--- config.mk ---
export PLATFORM = asap7
export DESIGN_NAME = mant_mul_seq
export DESIGN_NICKNAME = d
export VERILOG_FILES = /design/src/rtl/mant_mul_seq.sv
export SDC_FILE = /design/constraint.sdc
export NUM_CORES = 1
export LEC_CHECK = 0
export BUFFER_PORTS_ARGS = -buffer_cell BUFx2_ASAP7_75t_R
export CAP_MARGIN = 20
export CORE_MARGIN = 1
export CORE_UTILIZATION = 55
export CORNER = BC
export DETAILED_ROUTE_END_ITERATION = 16
export PLACE_DENSITY = 0.79
export SYNTH_ARGS = -nofsm -noshare
export SYNTH_HDL_FRONTEND = slang
export SYNTH_SLANG_ARGS = --single-unit
--- constraint.sdc ---
# times in ps, capacitances in fF
create_clock -name clk -period 708 [get_ports clk]
set_input_delay 141.6 -clock clk [delete_from_list [all_inputs] [get_ports clk]]
set_output_delay 141.6 -clock clk [all_outputs]
set_load 2 [all_outputs]
--- src/rtl/mant_mul_seq.sv ---
// Sequential shift-add mantissa multiplier.
// Normalizes and rounds the product to nearest-even.
module mant_mul_seq #(
  parameter int size = 24
) (
  input  logic            clk,
  input  logic            rst,
  input  logic            start,
  input  logic [size-1:0] a,
  input  logic [size-1:0] b,
  output logic            busy,
  output logic            done,
  output logic [size-1:0] out,
  output logic            exp_inc
);

  localparam int w  = 2 * size;
  localparam int cw = (size > 1) ? $clog2(size) : 1;

  typedef enum logic [1:0] {
    IDLE,
    MUL,
    NORM,
    DONE
  } state_t;

  state_t state;
  state_t nxt;

  logic [size-1:0] a_r;
  logic [size-1:0] b_r;
  logic [w-1:0]    acc;
  logic [cw-1:0]   cnt;
  logic            last;
  logic [w-1:0]    addend;

  logic [size-1:0] m;
  logic            g;
  logic            s;
  logic            e;
  logic            inc;
  logic [size:0]   sum;
  logic [size-1:0] rm;
  logic            re;

  assign last   = (cnt == cw'(size - 1));
  assign addend = {{size{1'b0}}, a_r} << cnt;

  always_ff @(posedge clk) begin
    if (rst) state <= IDLE;
    else     state <= nxt;
  end

  always_comb begin
    nxt = state;
    unique case (state)
      IDLE:    if (start) nxt = MUL;
      DONE:    if (start) nxt = MUL;
      MUL:     if (last)  nxt = NORM;
      NORM:    nxt = DONE;
      default: nxt = IDLE;
    endcase
  end

  always_comb begin
    busy = (state == MUL) || (state == NORM);
  end

  // Product is either [1,2) or [2,4) in fixed point; pick the window.
  always_comb begin
    if (acc[w-1]) begin
      m = acc[w-1:size];
      g = acc[size-1];
      s = |acc[size-2:0];
      e = 1'b1;
    end else begin
      m = acc[w-2:size-1];
      g = acc[size-2];
      s = |acc[size-3:0];
      e = 1'b0;
    end
    inc = g & (s | m[0]);
    sum = {1'b0, m} + {{size{1'b0}}, inc};
    if (sum[size]) begin
      rm = {1'b1, {(size-1){1'b0}}};
      re = 1'b1;
    end else begin
      rm = sum[size-1:0];
      re = e;
    end
  end

  always_ff @(posedge clk) begin
    if (rst) begin
      a_r     <= '0;
      b_r     <= '0;
      acc     <= '0;
      cnt     <= '0;
      out     <= '0;
      exp_inc <= 1'b0;
      done    <= 1'b0;
    end else begin
      unique case (state)
        IDLE, DONE: begin
          if (start) begin
            a_r     <= a;
            b_r     <= b;
            acc     <= '0;
            cnt     <= '0;
            out     <= '0;
            exp_inc <= 1'b0;
            done    <= 1'b0;
          end
        end
        MUL: begin
          if (b_r[cnt]) acc <= acc + addend;
          if (!last)    cnt <= cnt + 1'b1;
        end
        NORM: begin
          out     <= rm;
          exp_inc <= re;
          done    <= 1'b1;
        end
        default: ;
      endcase
    end
  end

endmodule

# Yosys cells after proc, flatten, opt, wreduce, memory -nomap -nowiden
# Index checks and enable logic that the tools add are counted.
[word_totals]
register_bits = 129
latch_bits = 0
ramBits = 0
mem_bits_ro = 0
elab_cells = 57
n_memories = 0
[op_classes]
addsub = 3
multipliers = 0
div = 0
n_lt_le_gt_ge = 1
eq_ne = 8
shifts = 1
n_mux = 22
bitwise = 2
reduce_logical = 12
[ops]
columns = ["operator", "count"]
rows = [
  ["$mux 48", 2],
  ["$pmux 48 s2", 1],
  ["$mux 24", 3],
  ["$add 48x48->48", 1],
  ["$pmux 24 s2", 1],
  ["$shl 24x5->48", 1],
  ["$add 24x1->25", 1],
  ["$reduce_or 23->1", 1],
  ["$reduce_or 22->1", 1],
  ["$mux 5", 2],
  ["$pmux 5 s2", 1],
  ["$lt 5x6->1 const B", 1],
  ["$mux 1", 6],
  ["$pmux 2 s3", 1],
  ["$reduce_and 2->1", 3],
  ["$reduce_and 3->1", 2],
  ["$add 5x1->5 const B", 1],
  ["$bmux 1 s5", 1],
  ["$eq 5x5->1 const B", 1],
  ["$eq 2x2->1 const B", 2],
  ["$mux 2", 2],
  ["$ne 2x1->1 const B", 2],
  ["$ne 2x2->1 const B", 2],
  ["$pmux 1 s2", 2],
  ["other kinds (7)", 8],
]

# Logic depth before layout (Yosys ltp)
# Gate-level depths: netlist (run 1).
[logic_depth]
ltp_word = 7
ltp_mapped = 20
mapped_depth_nobuf = 16

# Worst setup path after synthesis (run 1)
# No wires, ideal clock.
[synth_timing]
path_type = "register to register"
from = "reg cnt[1]"
to = "reg acc[28]"
setup_time_ps = 15.0
arrival_time_ps = 442.2
required_time_ps = 693.0
path_slack_ps = 250.7
stages_incl_launch_ff = 21
n_path_buf = 4
synth_period_minus_slack_ps = 457.3
cell_sequence = "DFFHQNx1 BUFx6f BUFx2 BUFx2 AND2x2 AND2x2 AND2x2 FAx1 INVx1 OA211x2 OR4x1 AND4x1 OA211x2 AO211x2 AO221x1 AO21x1 AO21x1 BUFx2 XNOR2x2 OAI22x1 AND2x2"
[synth_between]
elab_chain_cells = 4
word_cells_on_any_way = 8
classes_between = "add/sub (1); eq/ne (1); shift (1); mux (4); reduce/logical (1)"
[synth_rtl]
columns = ["element", "line", "rtl"]
rows = [
  ["from (decl)", "33", "logic [cw-1:0] cnt;"],
  ["from (signal assigned)", "117", "if (!last) cnt <= cnt + 1'b1;"],
  ["$shl 24x5->48 / $bmux 1 s5 (equally long branches)", "47, 116", ""],
  ["$add 48x48->48 / $mux 1 (equally long branches)", "116", "if (b_r[cnt]) acc <= acc + addend;"],
  ["$mux 48 / $ne 2x1->1 (equally long branches)", "-", ""],
  ["$pmux 48 s2 / $reduce_and 3->1 (equally long branches)", "-", ""],
  ["to (signal assigned)", "116", ""],
  ["to (decl)", "32", "logic [w-1:0] acc;"],
]
# Parallel ways exist; a longest one is shown, timed or not. The select of a mux whose other input is x is not followed.
# A chain may end at the register's enable or synchronous reset.

# Worst setup path after layout (run 1)
[layout_timing]
from = "reg acc[47]"
to = "reg exp_inc"
[layout_between]
elab_chain_cells = 6
word_cells_on_any_way = 9
classes_between = "add/sub (1); mux (6); bitwise (2)"
[layout_rtl]
columns = ["element", "line", "rtl"]
rows = [
  ["$mux 1 / $mux 24 (equally long branches)", "71", "if (acc[w-1]) begin"],
  ["$or 1x1->1", "82", "inc = g & (s | m[0]);"],
  ["$and 1x1->1", "82", ""],
  ["$add 24x1->25", "83", "sum = {1'b0, m} + {{size{1'b0}}, inc};"],
  ["$mux 1 *", "84", "if (sum[size]) begin"],
  ["$pmux 1 s2 *", "103", "unique case (state)"],
  ["to (signal assigned)", "121", "exp_inc <= re;"],
  ["to (decl)", "14", "output logic exp_inc"],
]
# Every way passes the cells marked *; elsewhere a longest branch is shown, timed or not.

==> impl_metrics.yaml, run 1 <==
routing:
  first_pass_iters: 4
  viasPerCell: 8.97
  ant_nets: 0
  m3_wirelength_um: 2210
  first_iter_violations: 645
  dr_total_vias: 16500
  drcViolationCount: 0
  wl_m2_um: 1740
  wl_um: 4800
  wl_m4_um: 697
  routedWlPerCell_um: 2.61
timing:
  hold_viol_final: 0
  max_freq_mhz: 1830
  clock_skew_ps: 6.14
  tightest_slew_ps: 233
  finalCritPeriodShare_pct: 77.2
  rsz0062_at_grt: "false"
  fin_ws_ps: 161
  setup_tns_ps: 0
  maxSlewHeadroom_pct: 27.3
  period_needed_ps: 547
  final_max_slew_viol_count: 0
  setup_viol: 0
clock_tree:
  ctsResizeCount: 0
  cts_setup_buffers: 0
  clk_pin_slew_ps: 14
  root_buffer: "BUFx4"
  cts_tree: "done"
  clock_latency_ps: 67
  cts_sinks: 129
  ctsHoldBuffers: 0
  cts_buffers: 17
  clk_path_buf_depth: 2
  htreeDepth: 4
synth:
  avgSynthCellArea_um2: 0.117
  ys.warnings.count: 1
  syn_nets: 1745
  yosys_register_bits: 129
  synth_top_cell_area_share_pct: 19.0
  synth_area_leaders: "DFFHQNx1 (19%), OA211x2 (8.9%), AND2x2 (6.9%)"
  synthFlopType: "DFFHQNx1"
  synth_commonest_cells: "AND2x2 (157), OA211x2 (150), INVx1 (141)"
  yosysUniqueCellTypes: 46
  synth_area_um2: 198
  ys_seq_area_share_pct: 19.0
  synth_async_sr_flop_share_pct: 0
  synthCells: 1693
  synth_most_common_cell: "AND2x2"
  yosys.area.top_type: "DFFHQNx1"
critical_path:
  rr_endpoint: "exp_inc"
  crit_family: "simple AND/OR/NAND/NOR gates"
  cp-end-kind: "register"
  critPathSlowestCell: "DFFHQNx1"
  path_max_fanout: 34
  cp.arrival_ps: 598
  path_depth: 13
  r2r_setup_slack_ps: 161
  worst_setup_path_start_kind: "register"
  path_class: "register to register"
  rr_worst_depth: 13
  path_buf_inv: 1
  worstReg2RegStart: "acc[47]"
  path_cells: "INVx2 -> AO21x1 -> OR5x1 -> OR5x1 -> OR4x1 -> OR3x2 -> OR4x1 -> OR4x1 -> OR5x1 -> OR3x1 -> AO21x1 -> OA21x2 -> NOR2x2"
  slowest_delay_ps: 105
  required_ps: 759
power:
  switching_share_pct: 37.1
  p_leak_nw: 148
  clockPowerShare_pct: 28.0
  finalPower_w: 0.00104
  ir_worst_vdd_mv: 2.45
  cellPowerDensity_nw_per_um2: 5090
  power.share.sequential_pct: 31.6
  p_int_w: 0.000656
  combPwrFrac_pct: 40.4
  power_switching_w: 0.000387
placement:
  hpwl_um: 3670
  numPortBuffers: 77
  dp_slack_ps: 176
  globalplace.congestion: 0.669
  dp_cells: 1808
  dpl_cell_area_um2: 200
floorplanning:
  core_area_um2: 352
  rows: 69
  die_x_um: 21.0
  die_area_um2: 439
  pin_count: 78
  die_h_um: 21.0
  initial_core_util_pct: 56.1
final_layout:
  area_delta_synth_final_pct: 3.81
  fillers: 1796
  fin_area_um2: 205
  layout-drive-gt1-share_pct: 44.2
  layout.cells.non_filler: 1840
  fin_nets: 1741
  diodes: 0
grt:
  grt_start_max_net_pins: 79
  grt_pass1_vias: 14000
  grt_first_pass_wirelength_um: 7300
  grt_use_total_pct: 12.9
  grt-ovfl-total: 0
hold_path:
  min_from: "done"
  holdPathEnd: "done"
  hold_class: "register to register"
  hold_depth: 1
job:
  drv_cap: 0
run_status:
  status: "complete, no violations"
-- cells in the final DEF, fill, tap and decap left out, types with 5 or more instances in the layout --
cell type,instances
AOI211x1,10
AO211x2,13
AOI221x1,9
INVx5,5
BUFx10,16
XNOR2x2,58
AO32x1,21
AO21x1,114
OR5x1,12
AOI21x1,31
AND4x1,35
OA31x2,12
XOR2x2,25
OAI22x1,25
NAND3x1,10
OAI21x1,20
INVx1,140
BUFx3,11
OA21x2,82
OR3x1,88
AO22x1,20
AO31x2,10
DFFHQNx1,127
BUFx2,78
OR2x2,71
AO221x1,18
NOR3x1,19
OA211x2,150
MAJx2,26
NOR2x1,44
AND2x2,157
NAND2x1,95
AND5x1,12
AND3x1,77
OR4x1,15
AO33x2,8
AOI22x1,6
AO222x2,5
-- metal layers --
metal,track usage (%),vias up,share of wire [%]
M4,3.88,160,15
M3,24.4,1389,46
M2,31.8,8779,36
M6,0.0432,2,0.12
M7,0.0776,-,0.042
M5,2.96,8,3.0
M1,-,6174,-
-- state kept, by name (all words and copies together), names as in the netlist --
register and flops:
acc 48, a_r 24, b_r 24, out 24
cnt 5, state 2, done 1, exp_inc 1
-- logic make-up (layout without fill, tap and decap cells) --
| kind of cell | count (synthesis) | in the layout | share of synthesized area [%] |
|---|---|---|---|
| XOR/XNOR | 84 | 84 | 6.82 |
| flip-flops | 129 | 129 | 19.0 |
| AO/OA/AOI/OAI | 561 | 561 | 34.7 |
| AND/OR/NAND/NOR | 638 | 638 | 30.1 |
| adder cells (fa/ha/maj) | 27 | 27 | 1.83 |
| buffers and inverters | 254 | 263 | 7.49 |
-- through the flow --
step                utilization, %  hold WS, ps
detailed placement            56.8         41.8
global placement              56.8         41.9
CTS                           58.3         42.3
floorplan                        -         38.7
finish                        58.3         42.4
global route                  58.3         43.7
-- worst reg2reg max path, stage delays in order (launching register included) --
cell	delay, ps
DFFHQNx1	105
INVx2	67
AO21x1	44
OR5x1	41
OR5x1	35
OR4x1	33
OR3x2	32
OR4x1	35
OR4x1	38
OR5x1	41
OR3x1	22
AO21x1	15
OA21x2	16
NOR2x2	7
-- layout make-up --
class	instances	area (um2)	area share [%]
Timing Repair Buffer	89	6.72	3.28
Clock inverter	13	1.71	0.831
Inverter	142	6.24	3.04
Sequential cell	129	37.6	18.3
Tap cell	138	4.02	1.96
Multi-Input combinational cell	1310	145	70.8
Clock buffer	19	3.56	1.73
-- power groups by stage --
stage	clock [W]	combinational (W)	sequential [W]
after floorplan	0	0.000379	0.000329
after global placement	0	0.000411	0.000338
after detailed placement	0	0.000414	0.000339
after CTS	0.000292	0.000416	0.000330
after global routing	0.000302	0.000435	0.000331
final	0.000292	0.000421	0.000330
-- worst max path at each step --
stage                     slack (ps)  startpoint      end
after floorplan                  251      cnt[1]  acc[28]
after global placement           181     acc[47]  exp_inc
after detailed placement         176     acc[47]  exp_inc
after CTS                        172     acc[47]  exp_inc
after global routing             147     acc[47]  exp_inc
final                            161     acc[47]  exp_inc
Power figures use the tool's default switching activity.
==> run 2: changes to the inputs <==
- clock period: 708 -> 570 ps (I/O delays scaled with it)
==> run 2 against run 1 <==
Combinational power up 25%. Via count up 0.53%. Core utilization grew 0.27 points. Worst hold slack worse by 0.58 ps. Non-clock buffer count grew 8. Register-to-register slack lost 83 ps. Sequential power is 23% higher. Wire length grew 2.6%. Cell count rose by 0.43%. Critical endpoint unchanged.
==> impl_metrics.yaml, run 2 (synthesis results as in run 1) <==
run_status:
  status: "complete, no violations"
critical_path:
  required_ps: 621
  slowest_delay_ps: 73
  critPathSlowestCell: "DFFHQNx1"
  cp-end-kind: "register"
  path_cells: "INVx2 -> AO21x1 -> OR5x1 -> OR5x1 -> OR4x1 -> OR3x2 -> OR4x1 -> OR4x1 -> OR5x1 -> OR3x1 -> AO21x1 -> OA21x2 -> NOR2x2"
  path_class: "register to register"
  path_depth: 13
  worst_setup_path_start_kind: "register"
  path_buf_inv: 1
  path_max_fanout: 28
  rr_worst_depth: 13
  crit_family: "simple AND/OR/NAND/NOR gates"
  cp.arrival_ps: 543
placement:
  globalplace.congestion: 0.681
  dpl_cell_area_um2: 201
  hpwl_um: 3830
  numPortBuffers: 77
final_layout:
  multiInputGateArea_um2: 145
  fillers: 1836
  largest_reg_flops: 48
  fin_nets: 1749
  area_delta_synth_final_pct: 4.29
  fin_area_um2: 206
  regMostFlops: "acc"
  ff_latch_area_um2: 37.6
  diodes: 0
  final_cell_mix: "AND2x2 (157), OA211x2 (150), INVx1 (140), DFFHQNx1 (127), AO21x1 (114)"
  layout-drive-gt1-share_pct: 44.4
  layout_commonest_cell: "AND2x2"
power:
  clockPowerShare_pct: 28.4
  switching_share_pct: 36.7
  cellPowerDensity_nw_per_um2: 6340
  power_switching_w: 0.000479
  combPwrFrac_pct: 40.4
  ir_worst_vdd_mv: 2.63
  power.share.sequential_pct: 31.1
  p_leak_nw: 150
  p_int_w: 0.000827
grt:
  grt_pass1_vias: 14300
  grt_use_total_pct: 13.3
  grt_first_pass_wirelength_um: 7480
  grt-ovfl-total: 0
  grt_start_max_net_pins: 56
clock_tree:
  cts_setup_buffers: 0
  ctsHoldBuffers: 0
  clk_pin_slew_ps: 13
  clock_latency_ps: 68
  clk_path_buf_depth: 2
  cts_tree: "done"
  ctsResizeCount: 0
  htreeDepth: 4
  cts_buffers: 17
  root_buffer: "BUFx4"
  cts_sinks: 129
routing:
  first_pass_iters: 4
  dr_total_vias: 16600
  routedWlPerCell_um: 2.67
  first_iter_violations: 479
  viasPerCell: 8.98
  drcViolationCount: 0
  wl_um: 4930
  ant_nets: 0
timing:
  rsz0062_at_grt: "false"
  setup_tns_ps: 0
  final_max_slew_viol_count: 0
  setup_viol: 0
  clock_skew_ps: 6.68
  max_freq_mhz: 2030
  finalCritPeriodShare_pct: 86.2
  tightest_slew_ps: 233
  period_needed_ps: 491
  maxSlewHeadroom_pct: 27.2
  hold_viol_final: 0
floorplanning:
  core_area_um2: 352
  die_x_um: 21.0
  die_area_um2: 439
  pin_count: 78
  rows: 69
  initial_core_util_pct: 56.1
  die_h_um: 21.0
hold_path:
  hold_depth: 1
  hold_class: "register to register"
job:
  drv_cap: 0
run 2: cell types whose count changed in the layout (fill, tap and decap cells not counted), sizes merged:
cell	before	now
CKINVDC	2	1
BUF	108	117
run 2: final cells by class:
type,instances,share of cell area [%]
well taps,138,1.95
clock buffers,20,1.86
flip-flops and latches,129,18.3
repair buffers,97,3.71
multi-input cells,1310,70.5
inverters,142,3.03
clock inverters,12,0.693
run 2: power groups by stage:
stage                     Clock, W  Sequential [W]  Combinational [W]
after global placement           0        0.000417           0.000516
after floorplan                  0        0.000409           0.000471
final                     0.000372        0.000407           0.000528
after global routing      0.000384        0.000408           0.000545
after CTS                 0.000373        0.000407           0.000521
after detailed placement         0        0.000417           0.000520
run 2: through the flow:
stage	hold slack (ps)	cells	total power (W)	utilization [%]	setup slack (ps)
global placement	41.2	1816	0.000933	57.0	96.4
floorplan	38.7	1693	0.000879	-	113
finish	41.8	1848	0.00131	58.5	78.6
CTS	42.1	1848	0.00130	58.5	84.7
global route	44.0	1848	0.00134	58.5	67.4
detailed placement	42.0	1816	0.000937	57.0	90.0
run 2: worst paths after layout:
| path | from | endpoint | slack (ps) |
|---|---|---|---|
| max | acc[47] | exp_inc | 79 |
| min | done | done | 42 |
| max reg2reg | acc[47] | exp_inc | 79 |
| min reg2reg | done | done | 42 |
run 2: layer usage:
metal  vias up  track usage [%]  routed length [um]
M1        6191                -                   -
M2        8929             32.2                1800
M4         102             4.51                 727
M5           2             2.47                 108
M3        1376             25.6                2290
M7           -                0                   0
M6           0                0                   1
==> run 3: changes to the inputs <==
- CORE_ASPECT_RATIO: unset -> 0.6
- CORE_UTILIZATION: 55 -> 36
- PLACE_DENSITY: 0.79 -> 0.58
==> run 3 against run 2 <==
Via count is 3.6% higher. Count of clock-buffer cells in the layout is the same. Non-clock buffer count is 5 higher. Core utilization decreased by 19 points. Highest routed layer unchanged. Combinational power grew 2%. Critical endpoint is now acc[39]. Total power grew 14%. Largest cell class unchanged. Wire length is 19% higher. First-iteration DRC count grew 2.1%. Register-to-register slack lost 8 ps. Clock skew up 6.5 ps. Critical path depth unchanged. Cell count is 1.8% higher.
==> impl_metrics.yaml, run 3 (synthesis results as in run 1) <==
timing:
  period_needed_ps: 499
  setup_tns_ps: 0
  tightest_slew_ps: 168
  rsz0062_at_grt: "false"
  max_freq_mhz: 2000
  final_max_slew_viol_count: 0
  setup_viol: 0
  maxSlewHeadroom_pct: 47.7
  clock_skew_ps: 13.2
  finalCritPeriodShare_pct: 87.6
  hold_viol_final: 0
clock_tree:
  cts_buffers: 17
  clk_pin_slew_ps: 12
  clk_path_buf_depth: 2
  clock_latency_ps: 69
  ctsHoldBuffers: 0
  ctsResizeCount: 0
  htreeDepth: 4
  cts_setup_buffers: 0
  cts_sinks: 129
  root_buffer: "BUFx8"
  cts_tree: "done"
critical_path:
  required_ps: 619
  slowest_delay_ps: 59
  cp-end-kind: "register"
  path_max_fanout: 41
  path_buf_inv: 1
  path_class: "register to register"
  crit_family: "compound AO/OA/AOI/OAI gates"
  path_cells: "BUFx3 -> OA211x2 -> OR3x1 -> AO33x2 -> XNOR2x1 -> AND3x1 -> OA211x2 -> AO211x2 -> AO21x1 -> AO21x1 -> AO221x1 -> OR4x1 -> NAND3x1"
  cp.arrival_ps: 548
  worst_setup_path_start_kind: "register"
  critPathSlowestCell: "DFFHQNx1"
power:
  combPwrFrac_pct: 36.4
  ir_worst_vdd_mv: 3.45
  power.share.sequential_pct: 27.3
  p_leak_nw: 153
  switching_share_pct: 35.4
  power_switching_w: 0.000525
  cellPowerDensity_nw_per_um2: 7060
  clockPowerShare_pct: 36.3
  p_int_w: 0.000960
placement:
  dp_cells: 1849
  numPortBuffers: 77
  hpwl_um: 4570
  globalplace.congestion: 0.674
floorplanning:
  die_area_um2: 650
  die_h_um: 20.1
  initial_core_util_pct: 36.7
  core_area_um2: 538
  rows: 66
  pin_count: 78
  die_x_um: 32.2
job:
  drv_cap: 0
grt:
  grt_pass1_vias: 14700
  grt_start_max_net_pins: 49
  grt_use_total_pct: 10.6
  grt_first_pass_wirelength_um: 8540
  grt-ovfl-total: 0
routing:
  wl_um: 5850
  first_iter_violations: 489
  viasPerCell: 9.14
  first_pass_iters: 4
  drcViolationCount: 0
  routedWlPerCell_um: 3.11
  dr_total_vias: 17200
  ant_nets: 0
run_status:
  status: "complete, no violations"
final_layout:
  layout.cells.non_filler: 1881
  layout_commonest_cell: "AND2x2"
  multiInputGateArea_um2: 145
  layout-drive-gt1-share_pct: 44.6
  diodes: 0
  fillers: 2754
  regMostFlops: "acc"
  ff_latch_area_um2: 37.6
  final_cell_mix: "AND2x2 (157), OA211x2 (150), INVx1 (140), DFFHQNx1 (127), AO21x1 (114)"
  fin_nets: 1754
  largest_reg_flops: 48
  area_delta_synth_final_pct: 6.51
hold_path:
  hold_class: "register to register"
## run 3: cell types whose count changed in the layout (fill, tap and decap cells not counted), sizes merged
cell / before / now
CKINVDC: 1 / 4
BUF: 117 / 122
INV: 153 / 150
## run 3: power groups by stage
| stage | registers, W | logic (W) | clock network (W) |
|---|---|---|---|
| 6_report | 0.000406 | 0.000540 | 0.000540 |
| 4_1_cts | 0.000406 | 0.000533 | 0.000545 |
| 3_3_place_gp | 0.000416 | 0.000530 | 0 |
| 5_1_grt | 0.000407 | 0.000557 | 0.000557 |
| 3_5_place_dp | 0.000416 | 0.000531 | 0 |
| 2_1_floorplan | 0.000409 | 0.000471 | 0 |
## run 3: layout make-up
cell class	count	share of cell area, %
Timing Repair Buffer	102	3.84
Clock inverter	12	1.03
Tap cell	166	2.30
Sequential cell	129	17.9
Inverter	142	2.96
Multi-Input combinational cell	1310	69.0
Clock buffer	20	2.97
## run 3: per-layer routing
| metal | global-route usage, % | wire (um) |
|---|---|---|
| M4 | 6.10 | 955 |
| M7 | 0 | 0 |
| M2 | 27.4 | 2450 |
| M6 | 0 | 4 |
| M3 | 17.1 | 2330 |
| M5 | 1.50 | 104 |
## run 3: final timing paths
check | start | endpoint | slack, ps | depth (start not counted)
setup / recovery | cnt[3] | acc[39] | 71 | 13
hold / removal | done | done | 41 | 1
setup reg to reg | cnt[3] | acc[39] | 71 | 13
hold reg to reg | done | done | 41 | 1
## run 3: per-stage QoR
stage               utilization [%]  setup slack (ps)  total power [W]  instance area, um2  hold slack (ps)
finish                         39.1              70.9          0.00149                 210             41.3
global route                   39.1              62.0          0.00152                 210             43.7
floorplan                         -               113         0.000879                 198             38.7
detailed placement             37.6              94.6         0.000947                 202             41.0
global placement               37.6               100         0.000947                 202             41.2
CTS                            39.1              95.5          0.00148                 210             42.1
